[src/rtl/if_insn_queue.sv]
// if_insn_queue: the ID-side end of the IF/ID pipeline register.
// A small FIFO of {pc, pc_plus4, insn} triples. It holds IF back with if_stall
// when full, hands the head entry to ID over valid/ready, and flush empties it.
`ifndef ISA_NOP
`define ISA_NOP 32'h00000013
`endif

module if_insn_queue #(
   parameter int DEPTH = 4,
   parameter int PTR_W = 2
) (
   input  logic             clk,
   input  logic             reset,
   input  logic [31:0]      if_pc,
   input  logic [31:0]      if_pc_plus4,
   input  logic [31:0]      if_insn,
   input  logic             if_en,
   output logic             if_stall,
   input  logic             flush,
   output logic [31:0]      id_pc,
   output logic [31:0]      id_pc_plus4,
   output logic [31:0]      id_insn,
   output logic             id_valid,
   input  logic             id_ready,
   output logic [PTR_W:0]   q_count
);

   localparam logic [PTR_W:0] FULL_CNT = (PTR_W + 1)'(DEPTH);

   logic [PTR_W-1:0] wr_ptr_q, wr_ptr_d;
   logic [PTR_W-1:0] rd_ptr_q, rd_ptr_d;
   logic [PTR_W:0]   count_q, count_d;
   logic             push, pop;

   logic [31:0] pc_mem       [DEPTH];
   logic [31:0] pc_plus4_mem [DEPTH];
   logic [31:0] insn_mem     [DEPTH];

   // Occupancy alone separates full from empty; the pointers simply wrap.
   assign if_stall = (count_q == FULL_CNT);
   assign id_valid = (count_q != '0);
   assign q_count  = count_q;

   // Flush wins over every request; a full queue never accepts a push.
   assign push = if_en & ~if_stall & ~flush;
   assign pop  = id_valid & id_ready & ~flush;

   // Head entry is shown directly; an empty queue presents a NOP bubble.
   always_comb begin
      id_pc       = 32'h0;
      id_pc_plus4 = 32'h0;
      id_insn     = `ISA_NOP;
      if (id_valid) begin
         id_pc       = pc_mem[rd_ptr_q];
         id_pc_plus4 = pc_plus4_mem[rd_ptr_q];
         id_insn     = insn_mem[rd_ptr_q];
      end
   end

   // Next-state for pointers and occupancy.
   always_comb begin
      wr_ptr_d = wr_ptr_q;
      rd_ptr_d = rd_ptr_q;
      count_d  = count_q;
      if (flush) begin
         wr_ptr_d = '0;
         rd_ptr_d = '0;
         count_d  = '0;
      end else begin
         if (push) wr_ptr_d = wr_ptr_q + 1'b1;
         if (pop)  rd_ptr_d = rd_ptr_q + 1'b1;
         case ({push, pop})
            2'b10:   count_d = count_q + 1'b1;
            2'b01:   count_d = count_q - 1'b1;
            default: count_d = count_q;
         endcase
      end
   end

   // Control state register; reset behaves like a flush.
   always_ff @(posedge clk) begin
      if (reset) begin
         wr_ptr_q <= '0;
         rd_ptr_q <= '0;
         count_q  <= '0;
      end else begin
         wr_ptr_q <= wr_ptr_d;
         rd_ptr_q <= rd_ptr_d;
         count_q  <= count_d;
      end
   end

   // Entry storage; contents need no reset since count gates visibility.
   always_ff @(posedge clk) begin
      if (push) begin
         pc_mem[wr_ptr_q]       <= if_pc;
         pc_plus4_mem[wr_ptr_q] <= if_pc_plus4;
         insn_mem[wr_ptr_q]     <= if_insn;
      end
   end

endmodule
[config.mk]
export PLATFORM = ihp-sg13g2
export DESIGN_NAME = if_insn_queue
export DESIGN_NICKNAME = d
export VERILOG_FILES = /design/src/rtl/if_insn_queue.sv
export SDC_FILE = /design/constraint.sdc
export NUM_CORES = 1
export LEC_CHECK = 0
export ABC_AREA = 1
export ABC_CLOCK_PERIOD_IN_PS = 1100
export BUFFER_PORTS_ARGS = -buffer_cell sg13g2_buf_2
export CORE_MARGIN = 20
export CORE_UTILIZATION = 30
export DETAILED_ROUTE_END_ITERATION = 12
export SETUP_SLACK_MARGIN = 0.05
export SLEW_MARGIN = 20
export SYNTH_ARGS = -nofsm -noshare
export SYNTH_HDL_FRONTEND = slang
export SYNTH_SLANG_ARGS = --single-unit
[constraint.sdc]
create_clock -name clk -period 1.1 [get_ports clk]
set_input_delay 0.11 -clock clk [delete_from_list [all_inputs] [get_ports clk]]
set_output_delay 0.11 -clock clk [all_outputs]
set_load 0.1 [all_outputs]
==> results of run 1 <==
[power groups by stage]
stage / logic (W) / clock network, W / registers [W]
floorplan: 0.00252 / 0 / 0.0220
global route: 0.00442 / 0.0139 / 0.0222
CTS: 0.00398 / 0.0134 / 0.0221
finish: 0.00406 / 0.0132 / 0.0221
detailed placement: 0.00355 / 0 / 0.0222
global placement: 0.00348 / 0 / 0.0222
[Yosys cell counts]
| master | number | area share |
|---|---|---|
| sg13g2_a21o_1 | 3 | 0.0011 |
| sg13g2_buf_16 | 38 | 0.048 |
| sg13g2_nor2b_1 | 5 | 0.0013 |
| sg13g2_nand3_1 | 99 | 0.025 |
| sg13g2_nand2_2 | 3 | 0.00091 |
| sg13g2_a21oi_1 | 193 | 0.049 |
| sg13g2_o21ai_1 | 484 | 0.12 |
| sg13g2_xnor2_1 | 1 | 0.00041 |
| sg13g2_dfrbpq_1 | 393 | 0.54 |
| sg13g2_buf_4 | 7 | 0.0028 |
| sg13g2_buf_2 | 29 | 0.0074 |
| sg13g2_buf_8 | 42 | 0.028 |
| sg13g2_nand2b_1 | 186 | 0.047 |
| sg13g2_nand4_1 | 1 | 0.00030 |
| sg13g2_nand2_1 | 397 | 0.081 |
| sg13g2_nor3_1 | 4 | 0.0010 |
| sg13g2_and2_1 | 1 | 0.00025 |
| sg13g2_tiehi | 1 | 0.00020 |
| sg13g2_nor2_1 | 6 | 0.0012 |
| sg13g2_inv_1 | 207 | 0.032 |
| sg13g2_nor2_2 | 2 | 0.00061 |
| sg13g2_buf_1 | 49 | 0.010 |
| sg13g2_nor2b_2 | 1 | 0.00036 |
[metal layers]
metal / vias to the layer above / part of all wire / global-route usage
Metal2: 7177 / 0.55 / 0.154
Metal1: 8877 / - / -
Metal4: 2 / 0.0083 / 0.000679
Metal5: - / 0.000079 / 0
Metal3: 103 / 0.45 / 0.109
[cell type report]
| class | instances | area (sq um) |
|---|---|---|
| clock buffer | 66 | 2990 |
| clock inverter | 1 | 5.44 |
| sequential | 393 | 19300 |
| multi-input combinational | 1386 | 13600 |
| inverter | 207 | 1160 |
| fill | 6454 | 61100 |
| timing repair buffer | 659 | 16300 |
| tie | 393 | 2850 |
[kinds of logic (layout without fill, tap and decap cells)]
family / count (synthesis) / after routing / synth area share
AOI/OAI and AO/OA: 680 / 680 / 0.173
and+or+nand+nor: 705 / 705 / 0.159
other: 1 / 393 / 0.000203
buffers and inverters: 372 / 933 / 0.128
DFF: 393 / 393 / 0.539
xor gates and xnor gates: 1 / 1 / 0.000407
[worst min-delay path, stage by stage]
cell,delay (ns)
sg13g2_buf_2,0.06
sg13g2_inv_1,0.08
sg13g2_o21ai_1,0.08
[metrics by stage]
stage | instances | power (W) | setup WS, ns | utilization | hold WS (ns)
final | 3105 | 0.0394 | -0.311 | 0.479 | 0.0597
after floorplan | 2544 | 0.0246 | -0.504 | - | 0.251
after global placement | 2967 | 0.0257 | -0.127 | 0.398 | 0.272
after CTS | 3086 | 0.0395 | -0.398 | 0.464 | 0.00174
after detailed placement | 2969 | 0.0258 | -0.225 | 0.398 | 0.277
after global routing | 3105 | 0.0405 | -0.472 | 0.479 | 0.00644
[worst max-delay path by stage]
| stage | startpoint | endpoint | slack (ns) |
|---|---|---|---|
| finish | flop | id_pc_plus4[14] | -0.31 |
| CTS | flop | id_insn[14] | -0.40 |
| floorplan | q_count[1]$_SDFFE_PP0P_ | id_pc[10] | -0.50 |
| detailed placement | flop | id_insn[17] | -0.22 |
| global route | flop | id_pc_plus4[2] | -0.47 |
| global placement | q_count[1]$_SDFFE_PP0P_ | insn_mem[2][16]$_DFFE_PP_ | -0.13 |
[timing repair]
item | 4_1_cts | 5_1_grt
hold buffers | 6 | 0
hold endpoints to repair | 14 | 0
gates resized for setup | 419 | 141
setup buffers | 45 | 23
pin swaps | 89 | 70
endpoints found under the setup margin | 480 | 491
[state kept, by name (all words and copies together) (netlist names), named ones only]
register,count
pc_plus4_mem,128
pc_mem,128
wr_ptr_q,2
insn_mem,128
q_count,3
rd_ptr_q,2
[cells in the final DEF (no fill, tap or decap), types with 126 or more instances in the layout]
cell type / n
sg13g2_a21oi_2: 131
sg13g2_nand2_1: 126
sg13g2_nand2_2: 274
sg13g2_dfrbpq_1: 388
sg13g2_inv_1: 203
sg13g2_buf_16: 306
sg13g2_nand2b_1: 186
sg13g2_o21ai_1: 484
sg13g2_tiehi: 393
sg13g2_buf_2: 186
==> flow_metrics.py, run 1 <==
metrics = {
    "status": {
        "failed_checks": "setup timing",
        "outcome": "complete, but fails checks",
    },
    "placement": {
        "place.port_buffers": 201,
        "globalplace.congestion": 0.509,
        "dp_hpwl_mm": 55.1,
        "total_placed_instance_area_sq_um": 46700,
    },
    "clock_network": {
        "htree_levels": 3,
        "worstSkewPairLatency_ns": 0.29,
        "tritoncts_clock_tree": "built",
        "cts_sink_count": 393,
        "ctsRootBufferMaster": "sg13g2_buf_16",
        "cts_inserted_buffers": 59,
        "cts-root-to-sink-buffers": 3,
        "worst_setup_hold_path_clk_slew_ns": 0.03,
    },
    "sta": {
        "finalHoldViolCount": 0,
        "finalMaxSlewViolations": 0,
        "timing.slew.headroom": 0.914,
        "tightestPinTransition_ns": 0.216,
        "layout_min_cycle_time_ns": 1.41,
        "setup_tns_ns": -59.53,
        "fin_ws_ns": -0.311,
        "worst_clock_skew_ns": 0.00689,
        "setup_viol": 487,
        "max_clock_freq_mhz": 709,
        "final.period_utilization": 1.28,
        "rsz0062_at_grt": "true",
        "drv_fanout": 0,
    },
    "drt": {
        "wl_metal3_mm": 33.7,
        "detail_route.vias_per_cell": 5.20,
        "wl_per_cell_um": 24.3,
        "first_iter_violations": 642,
        "remaining_drc_errors": 0,
        "drt_total_wl_mm": 75.5,
        "wl_metal2_mm": 41.2,
        "ant_nets": 0,
        "detailedRoute.firstPassIterationCount": 4,
        "detailroute.via_count": 16200,
        "metal4RoutedLength_um": 626,
    },
    "floorplanning": {
        "floorplan.core_area_sq_um": 117000,
        "starting_density_of_the_core": 0.304,
        "tapcell_cnt": 0,
        "ioPinCount": 202,
        "die_area_sq_um": 148000,
        "fp-row-count": 90,
        "dieHeight_um": 385,
        "die_x_um": 385,
    },
    "setup_path": {
        "critical_path_buf_inv_count": 6,
        "max_stage_delay_ns": 0.20,
        "timing.critical_path.max_delay_family": "buffers and inverters",
        "critPathMaxFanout": 8,
        "worst_ep_arrival_time_ns": 1.30,
        "r2r_slack_ns": -0.20,
        "cp_common_cell": "sg13g2_buf_16",
        "crit-reg2reg-launch": "q_count[0]$_SDFFE_PP0P_",
        "cp.required_ns": 0.99,
        "path_depth": 9,
        "worstPathCellList": "inv_4 > buf_8 > buf_16 > buf_1 > buf_4 > nand2b_1 > nand3_1 > a21oi_2 > buf_16",
        "ff2ff_path_depth": 12,
        "crit_end_element": "output pin",
        "reg2reg_to": "insn_mem[3][14]$_DFFE_PP_",
        "critPathLaunchType": "flop",
        "critical_path_class": "reg -> out",
        "slowest_stage": "sg13g2_dfrbpq_2",
    },
    "job": {
        "drv.max_cap_violation_count": 0,
    },
    "yosys": {
        "syn_inst": 2152,
        "number_of_register_bits_inferred_by_synthesis": 393,
        "avgSynthCellArea_sq_um": 16.6,
        "synth_sequential_area_ratio": 0.539,
        "synthesis.yosys.warnings": 1,
        "post_synth_instance_area_sq_um": 35700,
        "synthDistinctLibCells": 23,
    },
    "finish": {
        "number_of_inserted_diodes": 0,
        "drive_gt1_frac": 0.340,
        "layout.nets": 3200,
        "final_design_area_no_fill_sq_um": 56200,
        "area.growth.synth_to_final_pct": 57.4,
    },
    "worst_hold_path": {
        "worstHoldEndpoint": "insn_mem[0][4]$_DFFE_PP_",
        "holdCritStartpoint": "if_insn[4]",
        "cell_count_of_the_worst_hold_path": 3,
        "timing.hold.worst.class": "in -> reg",
    },
    "power_and_ir_drop": {
        "p_per_area_nw_per_um2": 701,
        "power.clock.fraction": 0.335,
        "intPower_w": 0.0323,
        "pwr-share-seq": 0.561,
        "leakage_nw": 4430,
        "vdd_ir_drop_max_uv": 21200,
        "power.switching_fraction": 0.179,
        "share_comb_of_total_power": 0.103,
        "power_switching_w": 0.00703,
    },
    "grt": {
        "grt_start_max_net_pins": 9,
        "grt_first_pass_wirelength_mm": 115,
        "globalRoute.totalOverflow": 0,
        "number_of_antenna_violations_at_the_first_check_in_global_routing": 0,
        "first_global_vias": 17100,
        "grt_usage": 0.0648,
    },
}
No activity file was read; power rests on OpenSTA's default activity.
==> run 2: changes to the inputs <==
Settings changed: ABC_AREA 1 to default, CORE_UTILIZATION 30 to 40.
==> run 2 against run 1 <==
The run still ends with setup timing unresolved; combinational power up 17%; sequential cell count did not move; design area decreased by 11%; clock power about the same; sequential share of layout area grew 4.2 points; first-iteration DRC count down 51%; sequential power grew 3%; cell count is 37% lower; utilization up 14 points; global-route usage is 0.91 points higher; critical path type unchanged; critical endpoint is now id_pc[22]; highest routed layer unchanged.
==> flow_metrics.py, run 2 <==
metrics = {
    "power_and_ir_drop": {
        "post-layout-total-power_w": 0.0406,
        "p_per_area_nw_per_um2": 811,
        "vdd_ir_drop_max_uv": 9330,
        "leakage_nw": 2600,
    },
    "yosys": {
        "synthesis.yosys.warnings": 1,
        "synthDistinctLibCells": 29,
        "post_synth_most_frequent_cells": "393 x sg13g2_dfrbpq_1, 385 x sg13g2_mux2_1, 96 x sg13g2_mux4_1, 93 x sg13g2_and2_1, 26 x sg13g2_buf_8",
        "yosys-top-cells-area": "sg13g2_dfrbpq_1 58%, sg13g2_mux2_1 21%, sg13g2_mux4_1 11%, sg13g2_buf_16 2.9%, sg13g2_and2_1 2.6%",
        "avgSynthCellArea_sq_um": 30.2,
        "synth_sequential_area_ratio": 0.583,
        "syn_inst": 1093,
        "number_of_register_bits_inferred_by_synthesis": 393,
        "post_synth_instance_area_sq_um": 33000,
        "post-synth-top-area-cell": "sg13g2_dfrbpq_1",
        "synth_ff_type": "sg13g2_dfrbpq_1",
        "most_common_cell_in_the_synthesized_netlist": "sg13g2_dfrbpq_1",
        "yosysTopAreaCellShare": 0.583,
    },
    "clock_network": {
        "cts-root-to-sink-buffers": 3,
        "worst_setup_hold_path_clk_slew_ns": 0.03,
        "worstSkewPairLatency_ns": 0.28,
        "htree_levels": 3,
        "cts_sink_count": 393,
        "cts_inserted_buffers": 59,
        "tritoncts_clock_tree": "built",
        "ctsRootBufferMaster": "sg13g2_buf_16",
    },
    "sta": {
        "max_clock_freq_mhz": 739,
        "fin_ws_ns": -0.253,
        "tightestPinTransition_ns": 0.177,
        "timing.slew.headroom": 0.930,
        "drv_fanout": 0,
        "final.period_utilization": 1.23,
        "rsz0062_at_grt": "true",
        "finalHoldViolCount": 0,
        "worst_clock_skew_ns": 0.00507,
        "finalMaxSlewViolations": 0,
        "layout_min_cycle_time_ns": 1.35,
        "setup_viol": 241,
    },
    "grt": {
        "grtUsagemetal4": 0.00103,
        "grt_first_pass_wirelength_mm": 92.7,
        "first_global_vias": 12400,
        "grt_usage": 0.0739,
        "grt_start_max_net_pins": 9,
        "globalRoute.totalOverflow": 0,
        "globalRoutemetal2Util": 0.182,
        "grt.metal3_usage": 0.119,
        "number_of_antenna_violations_at_the_first_check_in_global_routing": 0,
        "top_usage_layer": "Metal2",
    },
    "drt": {
        "wl_metal3_mm": 26.7,
        "remaining_drc_errors": 0,
        "wl_per_cell_um": 31.3,
        "wl_metal2_mm": 33.9,
        "drt_total_wl_mm": 61.2,
        "detailroute.via_count": 10700,
        "metal4RoutedLength_um": 578,
        "ant_nets": 0,
        "detail_route.vias_per_cell": 5.47,
        "first_iter_violations": 313,
        "detailedRoute.firstPassIterationCount": 4,
    },
    "finish": {
        "number_of_inserted_diodes": 0,
        "layout.nets": 2051,
        "multi_input_area_sq_um": 12100,
        "leading_cell_type_in_the_layout_fill_and_taps_excluded": "sg13g2_tiehi",
        "area.growth.synth_to_final_pct": 51.4,
        "final_cell_mix": "393 x sg13g2_tiehi, 389 x sg13g2_dfrbpq_1, 385 x sg13g2_mux2_1",
        "registers_with_the_highest_flip_flop_counts": "insn_mem: 128 flops, pc_mem: 128 flops, pc_plus4_mem: 128 flops",
        "drive_gt1_frac": 0.280,
        "layout.area.seq_sq_um": 19300,
        "fill_cells": 3484,
        "layout.cells.non_filler": 1956,
    },
    "floorplanning": {
        "starting_density_of_the_core": 0.406,
        "dieHeight_um": 327,
        "die_area_sq_um": 107000,
        "floorplan.core_area_sq_um": 81400,
        "fp-row-count": 75,
        "die_x_um": 327,
        "ioPinCount": 202,
        "tapcell_cnt": 0,
    },
    "placement": {
        "globalplace.congestion": 0.518,
        "place.port_buffers": 201,
        "dpl.cell_count": 1762,
        "dp_hpwl_mm": 44.6,
        "dp_worst_setup_slack_ns": -0.127,
    },
    "setup_path": {
        "critical_path_buf_inv_count": 3,
        "cp.required_ns": 0.99,
        "crit_end_element": "output pin",
        "path_depth": 5,
        "timing.critical_path.max_delay_family": "buffers and inverters",
        "worst_ep_arrival_time_ns": 1.24,
        "critPathLaunchType": "flop",
        "critPathMaxFanout": 8,
        "ff2ff_path_depth": 8,
        "max_stage_delay_ns": 0.28,
        "slowest_stage": "sg13g2_mux4_1",
        "critical_path_class": "reg -> out",
        "worstPathCellList": "buf_8 > buf_4 > mux4_1 > and2_2 > buf_16",
        "crit-reg2reg-launch": "q_count[1]$_SDFFE_PP0P_",
    },
    "job": {
        "drv.max_cap_violation_count": 0,
    },
    "worst_hold_path": {
        "timing.hold.worst.class": "in -> reg",
        "holdCritStartpoint": "if_pc_plus4[0]",
        "cell_count_of_the_worst_hold_path": 2,
    },
    "status": {
        "outcome": "complete, but fails checks",
        "failed_checks": "setup timing",
    },
}
run 2: where the power goes:
group          switching (W)  internal [W]  total, W
clock network        0.00428       0.00871    0.0130
logic                0.00180       0.00295   0.00475
registers           0.000730        0.0221    0.0228
total                0.00681        0.0337    0.0406
run 2: layout make-up:
type | count | area share
Tie cell | 393 | 0.0570
Clock inverter | 1 | 0.000109
Timing Repair Buffer | 483 | 0.256
Inverter | 5 | 0.000798
Sequential cell | 393 | 0.385
Clock buffer | 66 | 0.0598
Multi-Input combinational cell | 615 | 0.241
run 2: metrics by stage:
| stage | hold WS (ns) | area [sq um] | util | setup TNS [ns] |
|---|---|---|---|---|
| after floorplan | 0.239 | 36500 | - | -39.71 |
| after global placement | 0.308 | 42200 | 0.519 | -7.55 |
| after detailed placement | 0.309 | 42200 | 0.519 | -10.39 |
| after CTS | 0.000338 | 49400 | 0.607 | -36.64 |
| after global routing | 0.00454 | 50000 | 0.615 | -57.36 |
| final | 0.0504 | 50000 | 0.615 | -23.17 |
run 2: cell families (layout without fill, tap and decap cells):
group	count (synthesis)	count (layout)	share of synthesized area
xor+xnor	4	4	0.00176
mux	481	481	0.322
other cells	1	393	0.000220
buf+inv	84	555	0.0573
simple gates	124	124	0.0344
flops	393	393	0.583
compound gates	6	6	0.00170
run 2: path summary, 6_finish.rpt:
kind | slack [ns] | end
min reg2reg | 0.31 | insn_mem[0][19]$_DFFE_PP_
min | 0.05 | pc_plus4_mem[1][0]$_DFFE_PP_
max | -0.25 | id_pc[22]
max reg2reg | -0.06 | pc_plus4_mem[0][28]$_DFFE_PP_
run 2: what timing repair did:
item / CTS / global route
hold endpoints to repair: 288 / 2
pin swaps: 40 / 26
setup endpoints to repair: 425 / 488
setup buffers: 39 / 11
resized for setup: 184 / 77
hold buffers: 88 / 1
run 2: layer usage:
metal | vias up | part of all wire
Metal1 | 5760 | -
Metal2 | 4882 | 0.55
Metal3 | 57 | 0.44
Metal4 | 2 | 0.0094
Metal5 | - | 0.000033
==> run 3: changes to the inputs <==
Settings changed: ABC_CLOCK_PERIOD_IN_PS 1100 to 1700.
Clock period 1.1 ns to 1.7 ns, I/O delays scaled along.
==> run 3 against run 2 <==
The flow now finishes without violations; critical path depth is 1 higher; first-iteration DRC count grew 16%; hold slack improved by 0.047 ns; register-to-register slack better by 0.40 ns; clock power down 35%; global-route usage down 0.28 points; sequential power is 36% lower.
==> flow_metrics.py, run 3 (synthesis gave the netlist of run 2 again) <==
metrics = {
    "setup_path": {
        "cp.required_ns": 1.53,
        "critical_path_class": "reg -> out",
        "critPathMaxFanout": 8,
        "crit_end_element": "output pin",
        "r2r_slack_ns": 0.34,
        "critPathLaunchType": "flop",
        "worst_ep_arrival_time_ns": 1.35,
    },
    "power_and_ir_drop": {
        "pwr-share-seq": 0.571,
        "power_switching_w": 0.00432,
        "intPower_w": 0.0215,
        "power.clock.fraction": 0.326,
        "vdd_ir_drop_max_uv": 7960,
        "leakage_nw": 2790,
        "share_comb_of_total_power": 0.103,
        "p_per_area_nw_per_um2": 588,
        "power.switching_fraction": 0.168,
    },
    "sta": {
        "finalMaxSlewViolations": 0,
        "layout_min_cycle_time_ns": 1.52,
        "fin_ws_ns": 0.182,
        "final.period_utilization": 0.893,
        "setup_viol": 0,
        "max_clock_freq_mhz": 659,
        "finalHoldViolCount": 0,
        "rsz0062_at_grt": "true",
        "setup_tns_ns": 0,
        "tightestPinTransition_ns": 0.283,
        "timing.slew.headroom": 0.887,
        "drv_fanout": 0,
        "worst_clock_skew_ns": 0.00943,
    },
    "grt": {
        "globalRoutemetal2Util": 0.172,
        "grt_usage": 0.0711,
        "grt_first_pass_wirelength_mm": 88.6,
        "top_usage_layer": "Metal2",
        "grtUsagemetal4": 0,
        "globalRoute.totalOverflow": 0,
        "first_global_vias": 11700,
        "grt.metal3_usage": 0.118,
        "grt_start_max_net_pins": 9,
        "number_of_antenna_violations_at_the_first_check_in_global_routing": 0,
    },
    "finish": {
        "number_of_inserted_diodes": 0,
        "registers_with_the_highest_flip_flop_counts": "insn_mem: 128 flops, pc_mem: 128 flops, pc_plus4_mem: 128 flops",
        "final_cell_mix": "393 x sg13g2_tiehi, 391 x sg13g2_dfrbpq_1, 385 x sg13g2_mux2_1",
        "layout.nets": 1911,
        "fill_cells": 4002,
        "drive_gt1_frac": 0.195,
        "area.growth.synth_to_final_pct": 32.7,
        "leading_cell_type_in_the_layout_fill_and_taps_excluded": "sg13g2_tiehi",
    },
    "clock_network": {
        "worstSkewPairLatency_ns": 0.29,
        "cts.hold.buffers_added": 0,
        "worst_setup_hold_path_clk_slew_ns": 0.03,
        "cts-root-to-sink-buffers": 3,
        "htree_levels": 3,
        "ctsRootBufferMaster": "sg13g2_buf_16",
        "cts_sink_count": 393,
        "cts_inserted_buffers": 59,
        "tritoncts_clock_tree": "built",
    },
    "placement": {
        "dp_worst_setup_slack_ns": 0.247,
        "dp_hpwl_mm": 44.8,
        "globalplace.congestion": 0.521,
        "place.port_buffers": 201,
    },
    "drt": {
        "detailedRoute.firstPassIterationCount": 4,
        "ant_nets": 0,
        "drt_total_wl_mm": 58.6,
        "detail_route.vias_per_cell": 5.61,
        "remaining_drc_errors": 0,
        "wl_per_cell_um": 32.3,
        "first_iter_violations": 364,
        "detailroute.via_count": 10200,
    },
    "status": {
        "outcome": "finished, final reports clean",
    },
    "job": {
        "drv.max_cap_violation_count": 0,
    },
    "floorplanning": {
        "die_x_um": 327,
        "floorplan.core_area_sq_um": 81400,
        "dieHeight_um": 327,
        "starting_density_of_the_core": 0.406,
        "ioPinCount": 202,
        "tapcell_cnt": 0,
        "die_area_sq_um": 107000,
        "fp-row-count": 75,
    },
    "worst_hold_path": {
        "timing.hold.worst.class": "in -> reg",
    },
}
==> run 3: cell count changes in the layout (fill, tap and decap cells not counted), moves of 19 or more <==
cell	change
sg13g2_and2_2	-84
sg13g2_buf_8	-36
sg13g2_dlygate4sd3_1	-89
sg13g2_buf_2	+19
sg13g2_and2_1	+84
sg13g2_buf_1	+48
sg13g2_buf_16	-98
==> run 3: timing repair <==
item                       in CTS  in global routing
setup endpoints to repair      94                 64
resized for setup               7                 19
hold endpoints to repair        0                  0
setup buffers                   1                  3
pin swaps                       1                  0
==> run 3: critical path: stages, from the launching register on <==
cell             delay, ns
sg13g2_dfrbpq_1       0.21
sg13g2_buf_8          0.12
sg13g2_buf_8          0.11
sg13g2_buf_2          0.13
sg13g2_mux4_1         0.26
sg13g2_and2_1         0.12
sg13g2_buf_16         0.10
==> run 3: worst paths after layout <==
kind                            startpoint  cells after the start                       endpoint
min                        if_pc_plus4[12]                      2  pc_plus4_mem[1][12]$_DFFE_PP_
min reg2reg  pc_plus4_mem[0][21]$_DFFE_PP_                      1  pc_plus4_mem[0][21]$_DFFE_PP_
max                                   flop                      6                 id_pc_plus4[7]
max reg2reg        q_count[1]$_SDFFE_PP0P_                      7       insn_mem[0][5]$_DFFE_PP_
==> run 3: area by class of cell <==
class / count / area [sq um] / area share
repair buffers: 343 / 6800 / 0.155
clock inverters: 1 / 5.44 / 0.000124
multi-input cells: 615 / 11900 / 0.272
tie cells: 393 / 2850 / 0.0650
inverters: 5 / 34.5 / 0.000786
clock buffers: 66 / 2990 / 0.0683
flip-flops and latches: 393 / 19300 / 0.439
==> run 3: metal layers <==
| metal | vias to the layer above | share of wire | routed length (um) |
|---|---|---|---|
| Metal5 | - | 0.000068 | 4 |
| Metal1 | 5483 | - | - |
| Metal3 | 52 | 0.45 | 26400 |
| Metal4 | 2 | 0.0060 | 352 |
| Metal2 | 4644 | 0.54 | 31900 |
==> run 3: power by group through the flow <==
stage	Combinational, W	Clock [W]	Sequential, W
floorplan	0.00180	0	0.0147
global placement	0.00261	0	0.0148
detailed placement	0.00264	0	0.0148
CTS	0.00267	0.00853	0.0147
global route	0.00284	0.00883	0.0148
finish	0.00265	0.00842	0.0147
==> run 3: through the flow <==
step / cells / power [W] / hold WS [ns] / utilization / instance area [sq um]
2_1_floorplan: 1485 / 0.0165 / 0.299 / - / 35900
3_3_place_gp: 1745 / 0.0174 / 0.308 / 0.500 / 40700
3_5_place_dp: 1745 / 0.0175 / 0.309 / 0.500 / 40700
4_1_cts: 1813 / 0.0259 / 0.0400 / 0.538 / 43800
5_1_grt: 1816 / 0.0265 / 0.0381 / 0.539 / 43900
6_report: 1816 / 0.0258 / 0.0974 / 0.539 / 43900
